$ cat src/rtl/lzd_share_arbiter.sv
// Round-robin shared 48-bit leading-zero-detect/normalize unit.
// Two stages: S1 holds the granted operand, S2 holds the registered result.
module lzd_share_arbiter #(
  parameter int NREQ = 4,
  parameter int W    = 48,
  localparam int IDW = $clog2(NREQ)
) (
  input  logic                  clk,
  input  logic                  rst,
  input  logic [NREQ-1:0]       req_valid,
  input  logic [NREQ*W-1:0]     req_data,
  output logic [NREQ-1:0]       req_ready,
  output logic                  rsp_valid,
  input  logic                  rsp_ready,
  output logic [IDW-1:0]        rsp_id,
  output logic [5:0]            rsp_lzc,
  output logic                  rsp_zero,
  output logic [W-1:0]          rsp_norm
);

  logic [NREQ-1:0][W-1:0] req_op;
  logic [2:1]             vld_pipe;
  logic [IDW-1:0]         ptr, s1_id, gnt_id;
  logic [W-1:0]           s1_op, norm;
  logic [5:0]             lzc;
  logic                   zero, gnt_any, stall;

  assign req_op    = req_data;
  assign rsp_valid = vld_pipe[2];
  assign stall     = vld_pipe[2] & ~rsp_ready;

  // Rotating priority search starting just after the last granted ID.
  always_comb begin
    int j;
    j       = 0;
    gnt_any = 1'b0;
    gnt_id  = '0;
    for (int k = 1; k <= NREQ; k++) begin
      j = int'(ptr) + k;
      if (j >= NREQ) j = j - NREQ;
      if (!gnt_any && req_valid[j]) begin
        gnt_any = 1'b1;
        gnt_id  = IDW'(j);
      end
    end
  end

  always_comb begin
    req_ready = '0;
    if (gnt_any && !stall && !rst) req_ready[gnt_id] = 1'b1;
  end

  // Highest set bit wins because later iterations overwrite earlier ones.
  always_comb begin
    lzc = 6'(W);
    for (int i = 0; i < W; i++)
      if (s1_op[i]) lzc = 6'(W - 1 - i);
    zero = ~|s1_op;
    norm = s1_op << lzc;
  end

  always_ff @(posedge clk) begin
    if (rst) begin
      ptr      <= IDW'(NREQ - 1);
      vld_pipe <= '0;
      s1_id    <= '0;
      s1_op    <= '0;
      rsp_id   <= '0;
      rsp_lzc  <= '0;
      rsp_zero <= 1'b0;
      rsp_norm <= '0;
    end else if (!stall) begin
      vld_pipe <= {vld_pipe[1], gnt_any};
      if (vld_pipe[1]) begin
        rsp_id   <= s1_id;
        rsp_lzc  <= lzc;
        rsp_zero <= zero;
        rsp_norm <= norm;
      end
      if (gnt_any) begin
        s1_id <= gnt_id;
        s1_op <= req_op[gnt_id];
        ptr   <= gnt_id;
      end
    end
  end

endmodule
$ cat config.mk
export PLATFORM = asap7
export DESIGN_NAME = lzd_share_arbiter
export DESIGN_NICKNAME = d
export VERILOG_FILES = /design/src/rtl/lzd_share_arbiter.sv
export SDC_FILE = /design/constraint.sdc
export NUM_CORES = 1
export LEC_CHECK = 0
export BUFFER_PORTS_ARGS = -buffer_cell BUFx2_ASAP7_75t_R
export CAP_MARGIN = 20
export CORE_UTILIZATION = 57
export CORNER = WC
export DETAILED_ROUTE_END_ITERATION = 16
export GPL_ROUTABILITY_DRIVEN = 0
export PLACE_DENSITY = 0.84
export SKIP_CTS_REPAIR_TIMING = 1
export SLEW_MARGIN = 10
export SYNTH_ARGS = -nofsm -noshare
export SYNTH_HDL_FRONTEND = slang
export SYNTH_SLANG_ARGS = --single-unit
$ cat constraint.sdc
# times in ps, capacitances in fF
create_clock -name clk -period 880 [get_ports clk]
set_clock_uncertainty 10 [all_clocks]
set_input_delay 44 -clock clk [delete_from_list [all_inputs] [get_ports clk]]
set_output_delay 44 -clock clk [all_outputs]
set_load 1 [all_outputs]
After elaboration in Yosys (flattened, before gate mapping). Cells that the tools add are included.

Register bits after elaboration: 111. Bits in latches: 0. Memory bits (writable): 0. Memory bits (read-only): 0. Bits of input ports: 199. Output and inout port bits: 62. Logic and storage cells: 122. Memories: 0.

Add/subtract/negate cells: 8. $mul: 0. Div/mod/pow operators: 0. Magnitude comparators: 10. Eq/ne operators: 0. Shift operators: 1. Mux-type cells: 77. Bitwise operators: 3. Reductions and logical operators: 15.

Operator list (count): $mux W6 (47); $lt A32 B4 Y1 const B (4); $mux W32 (4); $bmux W48 S2 (1); $mux W48 (1); $reduce_or A48 Y1 (1); $shl A48 B6 Y48 (1); $mux W1 (13); $sub A3 B3 Y4 const B (3); $ge A3 B3 Y1 const B (3); $bmux W1 S2 (4); $mux W2 (4); $add A2 B2 Y3 const B (2); $logic_and A1 B1 Y1 (6); $logic_not A1 Y1 (6); $mux W5 (1); $sub A4 B3 Y5 const B (1); $add A2 B3 Y4 const B (1); $ge A4 B3 Y1 const B (1); $mux W4 (1); $reduce_and A2 Y1 (2); $add A2 B1 Y3 const B (1); $lt A2 B3 Y1 const B (1); $demux W1 S2 (1); 3 further kinds (4).

Longest topological paths before layout. Gate-level depths: netlist of the first run.

Depth in word-level cells: 49. Mapped depth: 17. Gate-level depth less buffers: 13.

Worst setup path after synthesis of the first run. No wires, ideal clock.

Path kind: register to register. From: reg s1_op[4]. To: reg rsp_norm[44]. Library setup time: 29.9 ps. Arrival time: 695.9 ps. Data required time: 840.1 ps. Slack: 144.2 ps. Stages on the path, launching flop included: 16. Buffers on the path: 2. Period minus slack after synthesis: 735.8 ps. Cells stage by stage: DFFHQNx1 NAND2x1 AOI21x1 OA211x2 OA211x2 OAI21x1 AND4x1 OA21x2 OAI21x1 BUFx6f BUFx3 AO21x1 OR3x1 OA211x2 OA211x2 OAI22x1.

Cells in the longest elaborated chain, start to end: 45.

RTL lines: start: declaration (line 24) `logic [W-1:0] s1_op, norm;`; start signal: assignment (line 82) `s1_op <= req_op[gnt_id];`; $mux W6 (44 in series) (line 57) `if (s1_op[i]) lzc = 6'(W - 1 - i);`; $shl A48 B6 Y48 * (line 59) `norm = s1_op << lzc;`; end signal: assignment (line 78) `rsp_norm <= norm;`; end: declaration (line 18) `output logic [W-1:0] rsp_norm`.

Mark *: on every way between the ends. The rest lies on a longest branch, timed or not. A chain may end at the register's enable or synchronous reset.

Worst setup path after layout of the first run.
From: reg s1_op[0]. To: reg rsp_norm[45].

Cells in the longest elaborated chain, start to end: 49.

RTL lines (line): $mux W5 (57); $mux W6 (47 in series) (57); $shl A48 B6 Y48 * (59).

Marked as above.

==> run metrics, run 1 <==
DIE HEIGHT=18.61 µm; critical path's most frequent cell=AO21x1; RSZ-0062 raised after global routing=no; arrival time worst endpoint=925 ps; clk buf depth=2; Core Util, Final=0.6239; # diodes=0; most frequent cell after synthesis=BUFx2; hold depth=2; combinational family with the most area after synthesis=compound AO/OA/AOI/OAI gates; Worst R2R End=rsp_norm[45]; first-pass GRT wire length=6.249 mm; Post-Route WL=4.153 mm; most frequent cells after synthesis=BUFx2 (194), AO21x1 (146), OA211x2 (123), DFFHQNx1 (111), AND2x2 (105); CP delay by family, top=simple AND/OR/NAND/NOR gates; Pre-antenna DRT Iters=4; Syn-to-layout area delta=8.295%; ys async rst share=0; GRT Total Usage=0.1384; cell taking the most area after synthesis=DFFHQNx1; dpl cells=1565; post-DP HPWL=3.266 mm; Mapped Cells=1355; setup violators final=0; critical path peak fanout=33; number of max-slew violations in the final report=0; Critical Path End Type=flip-flop; FF-to-FF Start=s1_op[0]; CTS Root Cell=BUFx4; IO Count=261; Max Cap Viol=0; share of layout cells above drive strength 1=0.4901; Simple-Gate Fraction of Synth Area=0.2009; Yosys warnings=1; sequential area share after synthesis=0.2058; CP Class=reg -> reg; Mapped Area=157.3 µm²; Core Region=273.0 µm²; Clock Pin Slew Worst Setup and Hold Paths=48 ps; Avg Cell Area, Syn=0.1161 µm²; Yosys reg bits=111; critical-path cell list=AND4x1 -> OR3x1 -> AO21x1 -> NAND2x1 -> AO21x1 -> AO21x1 -> AO21x1 -> NAND2x1 -> BUFx5 -> AND3x1 -> AOI211x1 -> OA21x2 -> OA31x2; Final Hold Viols=0; worst min path class=in -> reg; pin count of the biggest net entering global routing=74; die area=346.4 µm²; Num Clock Sinks=111; peak supply drop=2.214 mV; Post-synth top flop=DFFHQNx1; Inserted Clock Buffers=9; vias in the first global route=12110; slowest stage cell on the critical path=DFFHQNx1; Avg Vias per Cell=8.869; Leak=1.949 µW; post-synthesis compound-gate area fraction=0.4691; pwr/cell area=4357 mW/mm²; Worst R2R Setup Slack=48 ps; crit-path max cell delay=129 ps; Net Count, Synth=1554; crit start category=flip-flop; Buffers & Inverters on Critical Path=1; latest clock arrival within the worst-skew pair=104 ps; fin cells=1583; Die Wd=18.61 µm; worst hold path startpoint=rst; htree depth=3; period utilization=0.9450; Final ANT Viol Nets=0; FP Rows=61; clock tree from TritonCTS=done; layout net count=1655; Initial DRC Count=711; r2r worst-path depth=13; # port buffers=260; Adder-Cell Fraction of Synth Area=0; GRT overflow=0; Min-Delay Endpoint=vld_pipe[1]; synth unique cells=35; max frequency=1.203 GHz; status=finished clean; top post-synthesis cells by area=DFFHQNx1 (21%), OA211x2 (9.1%), BUFx2 (9.0%); Tightest Pin Transition=221.9 ps; share of the synthesized area in the top cell type=0.2058; Initial Utilization=0.5761; setup TNS=0 ps; minimum clock period=831.6 ps; DRC viols=0; via count=14040; CP required=974 ps; Rel. slew slack=0.3065; post-synthesis xor/xnor area fraction=0; WL/cell=2.623 µm
routing by layer:
layer	track usage	routed length [µm]	part of all wire
M7	0.001637	8	0.0019
M3	0.2617	1879	0.45
M6	0	3	0.00072
M2	0.3140	1359	0.33
M4	0.06524	749	0.18
M5	0.03865	153	0.037
registers in the layout, indices dropped and copies added (netlist names):
name and cells:
ptr 2, rsp_id 2, rsp_lzc 6, rsp_norm 48, rsp_zero 1, s1_id 2
s1_op 48, vld_pipe 2
cell type report:
cell class / instances / area [µm²]
Clock buffer: 14 / 2.318
Clock inverter: 2 / 0.4374
Multi-Input combinational cell: 940 / 105.4
Tap cell: 122 / 3.558
Fill cell: 1444 / 102.7
Timing Repair Buffer: 294 / 21.86
Inverter: 100 / 4.389
Sequential cell: 111 / 32.37
where the power goes:
part / leakage (µW) / internal, µW / switching, µW
Clock: 0.0490 / 42.8 / 40.6
Sequential: 0.309 / 150 / 21.2
Combinational: 1.59 / 228 / 258
Total: 1.95 / 420 / 320
worst max-delay path by stage:
stage	startpoint	to	slack, ps	depth (start not counted)
2_1_floorplan	s1_op[4]	rsp_norm[44]	144	15
3_3_place_gp	s1_op[0]	rsp_norm[45]	81	13
3_5_place_dp	s1_op[0]	rsp_norm[45]	75	13
4_1_cts	s1_op[1]	rsp_norm[45]	70	13
5_1_grt	s1_op[0]	rsp_norm[45]	41	13
6_report	s1_op[0]	rsp_norm[45]	48	13
logic make-up (layout without fill, tap and decap cells):
logic type	after synthesis	after routing
buf+inv	304	410
simple gates	353	353
flops	111	111
compound gates	587	587
cell usage in the layout (no fill, tap or decap), drive strengths merged, types with 13 or more instances in the layout:
cell type	n
INV	101
BUF	308
AND2	105
AO32	17
AOI211	13
DFFHQN	111
OAI21	27
NOR2	23
AOI21	26
AND4	20
AO221	37
NAND2	97
OAI22	17
AND3	52
AO211	23
OR2	13
OA211	123
AO21	146
OA22	16
AO222	50
OA21	60
OR3	33
per-stage QoR:
stage,total power [µW],cell area [µm²],worst slack (ps),hold slack (ps)
finish,742.2,170.4,48.43,2.550
global route,760.3,170.4,41.03,2.227
CTS,732.4,170.2,69.62,-37.76
detailed placement,653.5,167.5,75.23,79.52
global placement,649.3,167.5,81.10,79.60
floorplan,593.5,157.3,144.2,51.91
(Power assumes the default switching activity.)
==> run 2: changes to the inputs <==
--- a/config.mk
+++ b/config.mk
@@ -7,11 +7,13 @@
 export LEC_CHECK = 0
 export BUFFER_PORTS_ARGS = -buffer_cell BUFx2_ASAP7_75t_R
 export CAP_MARGIN = 20
-export CORE_UTILIZATION = 57
+export CELL_PAD_IN_SITES_DETAIL_PLACEMENT = 1
+export CELL_PAD_IN_SITES_GLOBAL_PLACEMENT = 1
+export CORE_UTILIZATION = 43
 export CORNER = WC
 export DETAILED_ROUTE_END_ITERATION = 16
 export GPL_ROUTABILITY_DRIVEN = 0
-export PLACE_DENSITY = 0.84
+export PLACE_DENSITY_LB_ADDON = 0.1
 export SKIP_CTS_REPAIR_TIMING = 1
 export SLEW_MARGIN = 10
 export SYNTH_ARGS = -nofsm -noshare
==> run 2 against run 1 <==
  * Sequential share of layout area barely moved
  * Core utilization fell by 15 points
  * Die area rose by 29%
  * Clock-buffer cell count did not move
  * Register-to-register slack improved by 16 ps
  * Critical path depth rose by 1
  * First-iteration DRC count fell by 47%
  * Final area barely moved
  * Power fell by 0.66%
  * Cell count rose by 1.2%
==> run metrics, run 2 (same netlist as run 1, synthesis figures left out) <==
Max Cap Viol=0; Final Hold Viols=0; Critical Path End Type=flip-flop; arrival time worst endpoint=906 ps; Initial Utilization=0.4366; DIE HEIGHT=21.13 µm; clk buf depth=2; Tightest Pin Transition=243.2 ps; M4 usage=0.04432; Inserted Clock Buffers=9; post-DP HPWL=3.775 mm; status=finished clean; worst hold slack=8.706 ps; Final ANT Viol Nets=0; Die Wd=21.13 µm; Clock Pin Slew Worst Setup and Hold Paths=48 ps; layer with the highest usage=M2; RSZ-0062 raised after global routing=no; die area=446.3 µm²; M3 usage=0.2373; Syn-to-layout area delta=8.258%; top flop regs=rsp_norm (48), s1_op (48), rsp_lzc (6); peak supply drop=1.389 mV; latest clock arrival within the worst-skew pair=102 ps; clock tree from TritonCTS=done; share of layout cells above drive strength 1=0.4904; WL/cell=2.956 µm; Avg Vias per Cell=8.546; htree depth=3; Initial DRC Count=375; pwr/cell area=4330 mW/mm²; worst min path class=in -> reg; critical path peak fanout=41; # port buffers=260; max frequency=1.225 GHz; Pre-antenna DRT Iters=4; # diodes=0; fill count=2558; Leak=1.940 µW; Num Clock Sinks=111; FP Rows=70; first-pass GRT wire length=7.062 mm; period utilization=0.9273; GRT overflow=0; number of max-slew violations in the final report=0; Core Region=360.3 µm²; most frequent cells in the layout=BUFx2 (285), AO21x1 (144), OA211x2 (123); commonest non-fill, non-tap cell in the layout=BUFx2; CTS Root Cell=BUFx4; Rel. slew slack=0.2400; setup violators final=0; GRT Total Usage=0.1231; vias in the first global route=12480; via count=13690; setup TNS=0 ps; DRC viols=0; layout net count=1657; pin count of the biggest net entering global routing=76; Post-Route WL=4.736 mm; minimum clock period=816.0 ps; crit start category=flip-flop; IO Count=261; CP required=970 ps; CP Class=reg -> reg; M2 Use GR=0.2860
## run 2: through the flow
| stage | std cells | instance area (µm²) | power [µW] | utilization | worst slack, ps |
|---|---|---|---|---|---|
| after global routing | 1602 | 170.3 | 761.1 | 0.4727 | 45.40 |
| final | 1602 | 170.3 | 737.3 | 0.4727 | 64.00 |
| after floorplan | 1355 | 157.3 | 593.5 | - | 144.2 |
| after detailed placement | 1585 | 168.2 | 668.1 | 0.4669 | 78.46 |
| after CTS | 1600 | 170.1 | 734.1 | 0.4723 | 72.65 |
| after global placement | 1585 | 168.2 | 666.9 | 0.4669 | 85.20 |
## run 2: worst paths after layout
path | startpoint | end | slack (ps) | depth (start not counted)
hold reg to reg | rsp_norm[26] | rsp_norm[26] | 85 | 2
setup reg to reg | s1_op[5] | rsp_norm[47] | 64 | 14
setup / recovery | s1_op[5] | rsp_norm[47] | 64 | 14
hold / removal | rst | rsp_zero | 9 | 2
## run 2: power breakdown
part | leakage [µW] | internal [µW] | switching, µW
registers | 0.309 | 150 | 22.1
clock network | 0.0348 | 31.6 | 37.9
logic | 1.60 | 229 | 265
## run 2: worst max-delay path: stages (launching register included)
cell,delay (ps)
DFFHQNx1,117
NAND2x1,51
AOI21x1,22
OA211x2,50
OA211x2,51
OAI21x1,19
AND4x1,45
OA21x2,37
BUFx3,78
OA211x2,65
AO21x1,46
OA21x2,52
OAI22x1,23
OR4x1,79
OA211x2,63
## run 2: layout make-up
cell class              count  area, µm²  area share
well taps                 140      4.082     0.02397
flip-flops and latches    111      32.37      0.1901
clock inverters             1    0.07290   0.0004281
inverters                 100      4.403     0.02586
repair buffers            296      22.07      0.1296
clock buffers              14      1.866     0.01096
multi-input cells         940      105.4      0.6191
## run 2: routing by layer
metal / vias to the layer above / wire length [µm]
M1: 5187 / -
M2: 7481 / 1874
M3: 883 / 2190
M4: 139 / 502
M5: 0 / 169
M6: 0 / 0
M7: - / 0
==> run 3: changes to the inputs <==
--- a/config.mk
+++ b/config.mk
@@ -5,13 +5,14 @@
 export SDC_FILE = /design/constraint.sdc
 export NUM_CORES = 1
 export LEC_CHECK = 0
-export BUFFER_PORTS_ARGS = -buffer_cell BUFx2_ASAP7_75t_R
+export ABC_AREA = 1
 export CAP_MARGIN = 20
 export CELL_PAD_IN_SITES_DETAIL_PLACEMENT = 1
 export CELL_PAD_IN_SITES_GLOBAL_PLACEMENT = 1
-export CORE_UTILIZATION = 43
+export CORE_UTILIZATION = 44
 export CORNER = WC
 export DETAILED_ROUTE_END_ITERATION = 16
+export DONT_BUFFER_PORTS = 1
 export GPL_ROUTABILITY_DRIVEN = 0
 export PLACE_DENSITY_LB_ADDON = 0.1
 export SKIP_CTS_REPAIR_TIMING = 1
==> constraint.sdc (replaced) <==
# times in ps, capacitances in fF
create_clock -name clk -period 670 [get_ports clk]
set_clock_uncertainty 10 [all_clocks]
set_input_delay 33.5 -clock clk [delete_from_list [all_inputs] [get_ports clk]]
set_output_delay 33.5 -clock clk [all_outputs]
set_load 1 [all_outputs]
==> run 3 against run 2 <==
  * The flow now finishes with violations (negative hold slack, negative setup slack)
  * Synthesized area down 1.2%
  * Cell count up 19%
  * Core utilization up 9.7 points
==> run metrics, run 3 <==
Net Count, Synth=1561; Rel. slew slack=0.3355; Yosys reg bits=111; CP required=748 ps; Die Wd=20.79 µm; critical path peak fanout=6; top post-synthesis cells by area=DFFHQNx1 (21%), AOI21x1 (16%), OAI21x1 (13%); minimum clock period=946.7 ps; latest clock arrival within the worst-skew pair=107 ps; slowest stage cell on the critical path=DFFHQNx1; status=complete, but fails checks; Inserted Clock Buffers=9; Post-Route WL=5.267 mm; Adder-Cell Fraction of Synth Area=0; period utilization=1.413; sequential area share after synthesis=0.2083; Post-synth top flop=DFFHQNx1; worst hold slack=-101.9 ps; FF/Latch Area=32.37 µm²; placed inst area=162.0 µm²; Initial Utilization=0.4451; most frequent cells after synthesis=AOI21x1 (217), OAI21x1 (178), INVx1 (136), OA21x2 (121), DFFHQNx1 (111); PnR worst setup slack=-276.7 ps; synth unique cells=35; GRT overflow=0; max frequency=1.056 GHz; Simple-Gate Fraction of Synth Area=0.1703; Mapped Area=155.4 µm²; htree depth=3; via count=14530; share of layout cells above drive strength 1=0.4607; crit-path max cell delay=97 ps; M3 WL=2.650 mm; Final Hold Viols=74; cell taking the most area after synthesis=DFFHQNx1; fill count=2728; layout net count=1961; clk buf depth=2; first-pass GRT wire length=6.334 mm; Yosys warnings=1; RSZ-0062 raised after global routing=yes; WL/cell=2.765 µm; FP Rows=69; Critical Path End Type=flip-flop; CTS Root Cell=BUFx4; IO Count=261; # port buffers=0; ys async rst share=0; wl on M2=1.965 mm; share of the synthesized area in the top cell type=0.2083; Max Cap Viol=0; multi-input logic area=108.1 µm²; post-synthesis compound-gate area fraction=0.5054; Num Clock Sinks=111; Avg Cell Area, Syn=0.1141 µm²; Syn-to-layout area delta=27.97%; fin cells=1905; pin count of the biggest net entering global routing=52; dpl cells=1523; Avg Vias per Cell=7.628; number of max-slew violations in the final report=0; DIE HEIGHT=20.79 µm; arrival time worst endpoint=1025 ps; worst min path class=in -> reg; post-DP HPWL=3.454 mm; combinational family with the most area after synthesis=compound AO/OA/AOI/OAI gates; Final ANT Viol Nets=0; most frequent cells in the layout=BUFx2 (433), AOI21x1 (217), OAI21x1 (178); Mapped Cells=1362; Core Region=349.1 µm²; Pre-antenna DRT Iters=4; vias in the first global route=11410; GRT Total Usage=0.1144; post-synthesis xor/xnor area fraction=0.001032; clock tree from TritonCTS=done; Final Instance Area=198.8 µm²; Initial DRC Count=342; DRC viols=0; Tightest Pin Transition=212.6 ps; crit start category=flip-flop; setup violators final=95; # diodes=0; commonest non-fill, non-tap cell in the layout=BUFx2; WL M4=466 µm; failing checks=negative hold slack, negative setup slack; CP Class=reg -> reg; die area=432.3 µm²; critical path's most frequent cell=OAI21x1; top flop regs=rsp_norm (48), s1_op (48), rsp_lzc (6); most frequent cell after synthesis=AOI21x1; Clock Pin Slew Worst Setup and Hold Paths=58 ps
run 3: changes by cell type in the layout (fill, tap and decap cells not counted), sizes merged, moves of 61 or more:
cell / before / now
BUF: 310 / 543
AND2: 105 / 34
AO21: 146 / 43
OAI21: 27 / 178
AOI21: 26 / 217
OA21: 60 / 121
NOR2: 23 / 104
OA211: 123 / 14
run 3: final cells by class:
cell class | count | area share
Multi-Input combinational cell | 970 | 0.5434
Inverter | 139 | 0.03204
Sequential cell | 111 | 0.1628
Clock buffer | 12 | 0.008212
Clock inverter | 4 | 0.005573
Tap cell | 138 | 0.02024
Timing Repair Buffer | 531 | 0.2277
run 3: stage by stage:
| stage | util | setup slack, ps | TNS (ps) |
|---|---|---|---|
| 6_report | 0.5696 | -276.7 | -13567 |
| 5_1_grt | 0.5696 | -307.9 | -15755 |
| 4_1_cts | 0.4720 | -277.6 | -13304 |
| 3_5_place_dp | 0.4641 | -267.9 | -12614 |
| 3_3_place_gp | 0.4641 | -259.3 | -12374 |
| 2_1_floorplan | - | -189.2 | -8752 |
run 3: critical path: cells and delay by family (launching register included):
family / cells / cell delay [ps]
compound gates: 25 / 544
flops: 1 / 97
buf+inv: 3 / 108
simple gates: 4 / 159
run 3: cells by family after synthesis:
| group | Yosys count |
|---|---|
| buffers and inverters | 281 |
| flip-flops | 111 |
| AND/OR/NAND/NOR | 290 |
| XOR/XNOR | 1 |
| AO/OA/AOI/OAI | 679 |
run 3: path summary, 6_finish.rpt:
check / from / to / slack, ps / cells past startpoint
max reg2reg: s1_op[2] / rsp_norm[3] / -277 / 32
min reg2reg: rsp_id[0] / rsp_id[0] / 95 / 2
min: rst / rsp_norm[14] / -102 / 1
max: s1_op[2] / rsp_norm[3] / -277 / 32
run 3: metal layers:
metal,track usage,up-vias,part of all wire
M1,-,5514,-
M4,0.03401,151,0.088
M7,0,-,0
M2,0.2793,7981,0.37
M5,0.02069,0,0.035
M3,0.2217,886,0.50
M6,0,0,0
Power of run 3 is left out: the tool's default activity adds up to more than one toggle a clock period on the data nets, which glitch-free logic cannot reach.
